==> src/rtl/step_incrementer.sv <==
// step_incrementer: adds or subtracts a per-transaction step, with wrap or saturate on overflow, into a 2-entry result queue.
// Optional saturation is built only when STEP_INCREMENTER_SATURATE_EN is defined; otherwise every overflow wraps.
module step_incrementer #(
  parameter int unsigned SIZE   = 32,
  parameter int unsigned STEP_W = 8
) (
  input  logic              PCLK,
  input  logic              PRESET,
  input  logic              in_valid,
  output logic              in_ready,
  input  logic [SIZE-1:0]   in_data,
  input  logic [STEP_W-1:0] in_step,
  input  logic              in_dec,
  input  logic              in_sat,
  output logic              out_valid,
  input  logic              out_ready,
  output logic [SIZE-1:0]   out_data,
  output logic              out_ovf,
  output logic [15:0]       ops_cnt
);

  localparam int unsigned CNT_W = 16;
  localparam int unsigned EXT_W = SIZE + 1;

  typedef struct packed {
    logic [SIZE-1:0] data;
    logic            ovf;
  } entry_t;

  typedef enum logic [1:0] {
    OCC_EMPTY = 2'd0,
    OCC_ONE   = 2'd1,
    OCC_FULL  = 2'd2
  } occ_t;

  occ_t   occ_q, occ_d;
  entry_t head_q, tail_q;
  entry_t new_entry;
  logic   full_q;
  logic   push, pop;
  logic   load_head, load_tail, head_from_tail;

  logic [SIZE-1:0]  step_ext;
  logic [EXT_W-1:0] sum_ext, diff_ext;

  // Arithmetic at SIZE+1 bits: the top bit is carry (add) or borrow (subtract).
  assign step_ext = SIZE'(in_step);
  assign sum_ext  = {1'b0, in_data} + {1'b0, step_ext};
  assign diff_ext = {1'b0, in_data} - {1'b0, step_ext};

`ifndef STEP_INCREMENTER_SATURATE_EN
  logic unused_sat;
  assign unused_sat = in_sat;
`endif

  always_comb begin
    new_entry.ovf  = in_dec ? diff_ext[SIZE] : sum_ext[SIZE];
    new_entry.data = in_dec ? diff_ext[SIZE-1:0] : sum_ext[SIZE-1:0];
`ifdef STEP_INCREMENTER_SATURATE_EN
    if (in_sat && new_entry.ovf) begin
      new_entry.data = in_dec ? '0 : '1;
    end
`endif
  end

  assign in_ready = ~full_q & ~PRESET;
  assign push     = in_valid & in_ready;
  assign pop      = out_valid & out_ready;
  assign out_data = head_q.data;
  assign out_ovf  = head_q.ovf;

  // Occupancy state: decides where a pushed result lands and when the tail moves up.
  always_comb begin
    occ_d          = occ_q;
    load_head      = 1'b0;
    load_tail      = 1'b0;
    head_from_tail = 1'b0;
    case (occ_q)
      OCC_EMPTY: begin
        if (push) begin
          load_head = 1'b1;
          occ_d     = OCC_ONE;
        end
      end
      OCC_ONE: begin
        if (push && pop) begin
          load_head = 1'b1;
        end else if (push) begin
          load_tail = 1'b1;
          occ_d     = OCC_FULL;
        end else if (pop) begin
          occ_d = OCC_EMPTY;
        end
      end
      OCC_FULL: begin
        if (pop) begin
          head_from_tail = 1'b1;
          occ_d          = OCC_ONE;
        end
      end
      default: occ_d = OCC_EMPTY;
    endcase
  end

  always_ff @(posedge PCLK or posedge PRESET) begin
    if (PRESET) begin
      occ_q     <= OCC_EMPTY;
      out_valid <= 1'b0;
      full_q    <= 1'b0;
    end else begin
      occ_q     <= occ_d;
      out_valid <= (occ_d != OCC_EMPTY);
      full_q    <= (occ_d == OCC_FULL);
    end
  end

  // Queue storage; the head is what the consumer sees and only moves on load or pop.
  always_ff @(posedge PCLK or posedge PRESET) begin
    if (PRESET) begin
      head_q <= '0;
      tail_q <= '0;
    end else begin
      if (load_head) begin
        head_q <= new_entry;
      end else if (head_from_tail) begin
        head_q <= tail_q;
      end
      if (load_tail) begin
        tail_q <= new_entry;
      end
    end
  end

  always_ff @(posedge PCLK or posedge PRESET) begin
    if (PRESET) begin
      ops_cnt <= '0;
    end else if (pop) begin
      ops_cnt <= ops_cnt + CNT_W'(1);
    end
  end

endmodule
==> config.mk <==
export PLATFORM = asap7
export DESIGN_NAME = step_incrementer
export DESIGN_NICKNAME = d
export VERILOG_FILES = /design/src/rtl/step_incrementer.sv
export SDC_FILE = /design/constraint.sdc
export NUM_CORES = 1
export LEC_CHECK = 0
export BUFFER_PORTS_ARGS = -buffer_cell BUFx2_ASAP7_75t_R
export CORE_UTILIZATION = 45
export CORNER = WC
export CTS_BUF_LIST = BUFx16f_ASAP7_75t_R
export CTS_CLUSTER_SIZE = 12
export DETAILED_ROUTE_END_ITERATION = 10
export GPL_TIMING_DRIVEN = 0
export PLACE_DENSITY = 0.68
export SLEW_MARGIN = 20
export SYNTH_ARGS = -nofsm -noshare
export SYNTH_HDL_FRONTEND = slang
export SYNTH_SLANG_ARGS = --single-unit
==> constraint.sdc <==
# times in ps, capacitances in fF
create_clock -name PCLK -period 1010 [get_ports PCLK]
set_clock_uncertainty 15 [all_clocks]
set_input_delay 202 -clock PCLK [delete_from_list [all_inputs] [get_ports PCLK]]
set_output_delay 202 -clock PCLK [all_outputs]
set_load 2 [all_outputs]
==> results of run 1 <==
## final timing paths
path                             start          end  slack [ps]  cells past startpoint
min                        ops_cnt[15]  ops_cnt[15]          84                      2
max                         in_data[1]   tail_q[25]         294                     11
max in group asynchronous       PRESET      out_ovf         723                      4
min in group asynchronous       PRESET  ops_cnt[14]         136                      2
max reg2reg                 ops_cnt[0]  ops_cnt[15]         407                      7
min reg2reg                ops_cnt[15]  ops_cnt[15]          84                      2
## kinds of logic (layout without fill, tap and decap cells)
family          after synthesis  count (layout)  synth area share (%)
simple gates                178             178                  18.5
flops                        85              85                  36.1
other cells                   1              85                0.0489
compound gates              217             217                  26.0
buf+inv                     154             254                  8.97
xor+xnor                     49              49                  8.81
fa+ha+maj                    10              10                  1.63
## sequential cells by signal, summed over array words and instances (netlist names)
register / count
ops_cnt: 16
out_data: 32
out_valid: 1
out_ovf: 1
occ_q: 1
tail_q: 33
full_q: 1
## stage by stage
step | instance area (µm²) | cells
6_report | 107 | 980
3_5_place_dp | 103 | 965
3_3_place_gp | 102 | 962
5_1_grt | 107 | 980
2_1_floorplan | 93.0 | 778
4_1_cts | 107 | 980
## worst reg2reg max path: stages, from the launching register on
cell         delay [ps]
DFFASRHQNx1         106
OR5x1                89
OR3x1                69
OR5x1                85
OR2x2                47
OR4x1                77
OR3x1                61
XNOR2x1              21
## final cells by class
cell class	instances	area, µm²
Fill cell	1156	86.6
Multi-Input combinational cell	454	49.1
Sequential cell	85	32.2
Timing Repair Buffer	85	6.94
Inverter	111	4.90
Tie cell	85	3.72
Buffer	43	3.16
Tap cell	102	2.97
Clock buffer	9	2.89
Clock inverter	6	0.802
## power by group through the flow
stage	combinational [µW]	sequential, µW	clock (µW)
after floorplan	155	146	0
after global placement	196	148	0
after detailed placement	198	148	0
after CTS	199	147	85.9
after global routing	208	148	88.6
final	198	147	85.5
## layer usage
metal,track usage (%),vias to the layer above,routed length (µm)
M3,19.0,405,997
M4,2.23,69,191
M5,2.95,0,78
M1,-,2636,-
M2,22.3,3825,789
M7,0,-,0
M6,0,0,0
## cell usage in the layout (no fill, tap or decap), drive strengths merged
cell type,netlist,layout
AOI211,1,1
XNOR2,38,38
FA,2,2
NAND2,22,22
AO21,110,110
OA211,35,35
OR4,12,12
AND2,41,41
AOI21,3,3
AND5,5,5
AND3,16,16
AO31,2,2
AOI22,1,1
INV,111,116
OR5,7,7
MAJ,8,8
AO22,1,1
TIEHI,1,85
OA31,3,3
OR3,23,23
OAI22,5,5
OA33,5,5
OAI21,6,6
XOR2,11,11
NAND3,1,1
NOR3,3,3
OR2,19,19
AO211,3,3
AO32,2,2
OA21,31,31
AND4,12,12
NOR2,17,17
AO221,5,5
CKINVDC,0,1
DFFASRHQN,85,85
OA22,4,4
BUF,43,137
==> summary.md, run 1 <==
| Metric | Value |
|---|---|
| Status | completed |
| Worst Slack Setup Final | 294 ps |
| Worst setup path class | input port to flip-flop |
| Worst VDD drop | 1.31 mV |
| Buffers on Ports | 82 |
| Commonest cells in the netlist | 111 x INVx1, 110 x AO21x1, 85 x DFFASRHQNx1, 41 x AND2x2, 41 x BUFx2 |
| Top delay family on crit path | simple AND/OR/NAND/NOR gates |
| Cell Area, Synth | a little under 90 µm² |
| Post-synth cell types | 38 |
| Total Negative Setup Slacks | 0 ps |
| Area share of the largest cell type after synthesis | 36.1% |
| Routability cong. | 0.572 |
| Vert. Die Dim | 16.1 µm |
| Min Tclk post-route | 716 ps |
| # setup viols final | 0 |
| Seq/Total Area, Yosys | 36.1% |
| CTS buffer count | 9 |
| Cells after synthesis | between 600 and 700 |
| Max Slew Vio Count | 0 |
| I/O pin count | 97 |
| Top post-synthesis cells by area | DFFASRHQNx1 36%, AO21x1 11%, XNOR2x2 6.6%, INVx1 5.4%, OA211x2 4.6% |
| Most numerous cell in the Yosys netlist | INVx1 |
| Hold Crit Class | flip-flop to flip-flop |
| Row cnt | 51 |
| Clock sink count | 85 |
| CTS resizes | 0 |
| Final Hold Viols | 0 |
| Pre-CTS setup slack | between 200 and 250 ps |
| RSZ-0062 raised after global routing | no |
| Fin crit share | 70.9% |
| Max-Cap Viols | 0 |
| Post-route DRC | 0 |
| Clock insertion delay at the later pin of the skew report | 67 ps |
| DRT Pass-1 Iters | 4 |
| Iter 0 DRT Violations | 143 |
| Fin util | between 50% and 60% |
| Largest net degree at the start of global routing | 31 |
| Sw power | around 140 µW |
| DP HPWL | 1.61 mm |
| Antenna Nets Post-Route | 0 |
| Final antenna diode count | 0 |
| WP data required | slightly above 1000 ps |
| Smallest hold slack | ~84 ps |
| Crit start category | input port |
| TritonCTS clock tree | built |
| Synthesis Warnings | 1 |
| First-pass GRT wire length | 3.16 mm |
| Final global-route overflow total | 0 |
| Total GRT Usage | 9.53% |
| Drt wl/cell | 2.10 µm |
| Critical path's slowest cell | AND4x1 |
| Avg Cell Area, Syn | 0.129 µm² |
| Logic pwr share | 46.0% |
| H-tree levels | 3 |
| Clock power frac | 19.9% |
| Worst Tran Pin Value | 111 ps |
| Max incr delay on CP | 72 ps |
| Starting Density | 46.2% |
| Final wirelength | just over 2 mm |
| Vias in the first global route | 6272 |
| Via count | 6935 |
| Nets | ~920 |
| Die X | 16.1 µm |
| Async SR Flop Fraction | 100% |
| Share of cells above drive strength 1 | 39.1% |
| Internal power | ~290 µW |
| P&R area growth vs syn | 19.4% |
| Leakage | 1.03 µW |
| Main synth FF type | DFFASRHQNx1 |
| Switching share of power | 33.2% |
| Crit-path cells | BUFx2 > INVx1 > FAx1 > AO211x2 > AND5x1 > OA31x2 > AND4x1 > AND4x1 > AO21x1 > XOR2x2 > AO21x1 |
| Drt via density | about 7 |
| Worst path bufs/invs | 2 |
| CORE AREA | between 150 and 200 µm² |
| Sequential power share | between 30% and 40% |
| PwrDens | 4030 nW/µm² |
| Kind of end point of the critical path | flip-flop |
| F_max | 1400 MHz |
| Root Buffer | BUFx16f |
| #FFs+latches synth | 85 |
| Buffer depth of the longest clock path | 2 |
| Slew HR | 65.4% |
| Cell taking the most area after synthesis | DFFASRHQNx1 |
| Reg clk slew, reported paths | ~17 ps |
| Post-CTS Hold Buffers | 0 |
| Die area | approximately 260 µm² |
| Overall Power | 430 µW |
| Crit path max fanout | 5 |
| Worst Path Arrival | approximately 730 ps |
| Post-CTS setup buffers | 0 |
Note: power is estimated with default switching activity, not from simulation.
==> run 2: changes to the inputs <==
==> constraint.sdc (replaced) <==
# times in ps, capacitances in fF
create_clock -name PCLK -period 610 [get_ports PCLK]
set_clock_uncertainty 15 [all_clocks]
set_input_delay 122 -clock PCLK [delete_from_list [all_inputs] [get_ports PCLK]]
set_output_delay 122 -clock PCLK [all_outputs]
set_load 2 [all_outputs]
==> summary.md, run 2 (synthesis gave the netlist of run 1 again) <==
| Metric | Value |
|---|---|
| Nets | 933 (+1.2%) |
| Buffers on Ports | 82 (unchanged) |
| Max-Cap Viols | 0 (unchanged) |
| Die X | 16.1 µm (unchanged) |
| Fin cells | 991 (+1.1%) |
| Die area | 259 µm² (unchanged) |
| Status | completed |
| H-tree levels | 3 (unchanged) |
| Fin crit share | 99.1% |
| Routed M2 length | 789 µm (unchanged) |
| Slew HR | 66.3% (+0.87 points) |
| Row cnt | 51 (unchanged) |
| WP data required | 625 ps (-401 ps) |
| Vias in the first global route | 6277 (+0.080%) |
| Clock sink count | 85 (unchanged) |
| Root Buffer | BUFx16f |
| TritonCTS clock tree | built |
| Drt wl/cell | 2.11 µm (+0.62%) |
| Via count | 7006 (+1.0%) |
| Placed inst area | 103 µm² (about the same) |
| CORE AREA | 193 µm² (unchanged) |
| Pre-CTS setup slack | -86.8 ps (-316 ps) |
| Most common cell after layout, fill and taps aside | BUFx2 |
| Fin area | 108 µm² (+0.93%) |
| Starting Density | 46.2% (unchanged) |
| Worst VDD drop | 1.98 mV (+51%) |
| Crit path max fanout | 6 (+1) |
| # setup viols final | 0 (unchanged) |
| RSZ-0062 raised after global routing | no |
| Overall Power | 713 µW (+66%) |
| Iter 0 DRT Violations | 120 (-16%) |
| DRT Pass-1 Iters | 4 (unchanged) |
| Crit start category | input port |
| Leakage | 1.05 µW (+2.1%) |
| Placed cell count | 964 (-0.10%) |
| Commonest cells after routing, fill and taps aside | 133 x BUFx2, 110 x AO21x1, 107 x INVx1 |
| Share of cells above drive strength 1 | 40.4% (+1.3 points) |
| Final global-route overflow total | 0 (unchanged) |
| Total Negative Setup Slacks | 0 ps (unchanged) |
| Max Slew Vio Count | 0 (unchanged) |
| Drt via density | 7.07 (about the same) |
| Biggest register | tail_q |
| DP HPWL | 1.61 mm (about the same) |
| Total GRT Usage | 9.84% (+0.31 points) |
| Hold Crit Class | input port to asynchronous set/reset pin |
| Worst Tran Pin Value | 108 ps (-2.79 ps) |
| Min Tclk post-route | 605 ps |
| Worst Slack Setup Final | 5.19 ps (-289 ps) |
| Largest net degree at the start of global routing | 33 (+6.5%) |
| Buffer depth of the longest clock path | 2 (unchanged) |
| Clock insertion delay at the later pin of the skew report | 68 ps (about the same) |
| PwrDens | 6620 nW/µm² (+64%) |
| I/O pin count | 97 (unchanged) |
| M3 WL | 985 µm (-1.2%) |
| M4 Wirelength | 207 µm (+8.4%) |
| Final wirelength | 2.09 mm (+1.8%) |
| Max reg flops | 33 (unchanged) |
| P&R area growth vs syn | 20.5% |
| Reg clk slew, reported paths | 19 ps (+3 ps) |
| Final Hold Viols | 0 (unchanged) |
| Vert. Die Dim | 16.1 µm (unchanged) |
| First-pass GRT wire length | 3.24 mm (+2.6%) |
| Worst setup path class | input port to flip-flop |
| Kind of end point of the critical path | flip-flop |
| F_max | 1650 MHz |
| Antenna Nets Post-Route | 0 (unchanged) |
| Post-route DRC | 0 (unchanged) |
| CTS buffer count | 9 (unchanged) |
| Worst Path Arrival | 620 ps (-112 ps) |
| Final antenna diode count | 0 (unchanged) |
| Routability cong. | 0.578 (+1.2%) |
[run 2: cell count changes in the layout (fill, tap and decap cells not counted), sizes merged]
cell,delta
BUF,+11
[run 2: cell type report]
class,instances,area [µm²]
Clock inverter,6,0.787
Fill cell,1119,85.6
Sequential cell,85,32.2
Tie cell,85,3.72
Inverter,111,4.96
Multi-Input combinational cell,454,49.3
Tap cell,102,2.97
Timing Repair Buffer,96,7.64
Buffer,43,3.22
Clock buffer,9,2.89
[run 2: worst paths after layout]
| kind | start | to | slack, ps | depth (start not counted) |
|---|---|---|---|---|
| hold reg to reg | ops_cnt[15] | ops_cnt[15] | 85 | 2 |
| max in group asynchronous | PRESET | tail_q[10] | 373 | 4 |
| setup / recovery | in_step[0] | tail_q[25] | 5 | 11 |
| hold / removal | PRESET | ops_cnt[7] | 60 | 2 |
| min in group PCLK | ops_cnt[15] | ops_cnt[15] | 85 | 2 |
| setup reg to reg | ops_cnt[1] | ops_cnt[15] | 16 | 7 |
[run 2: critical path, stage by stage]
cell and delay, ps:
BUFx2 32, NAND2x1 24, FAx1 53, AO221x1 59, AND5x2 67, OA31x2 52, AND4x2 67, AND4x1 49
AO21x1 28, XOR2x2 37, AO21x1 28
[run 2: layer usage]
layer	track usage, %	part of all wire, %	vias to the layer above
M7	0	0	-
M6	0	0	0
M5	4.03	5.3	0
M4	2.02	9.9	83
M3	18.7	47	475
M2	23.6	38	3792
M1	-	-	2656
[run 2: repair_timing]
action                                  4_1_cts  5_1_grt
hold endpoints to repair                      0        0
endpoints found under the setup margin        3       11
setup buffers                                 6        6
hold buffers                                  0        0
gates resized for setup                       1        2
pin swaps                                     5        6
[run 2: per-stage QoR]
stage	hold slack [ps]	utilization, %
after floorplan	84.3	-
after global placement	85.0	52.9
after detailed placement	85.6	53.3
after CTS	61.5	55.5
after global routing	61.6	55.7
final	60.1	55.7
[run 2: report_power, final]
part           leakage [µW]  switching (µW)  internal, µW
logic                 0.777             153           176
clock network        0.0733            57.4          83.8
registers             0.202            26.4           215
total                  1.05             237           475
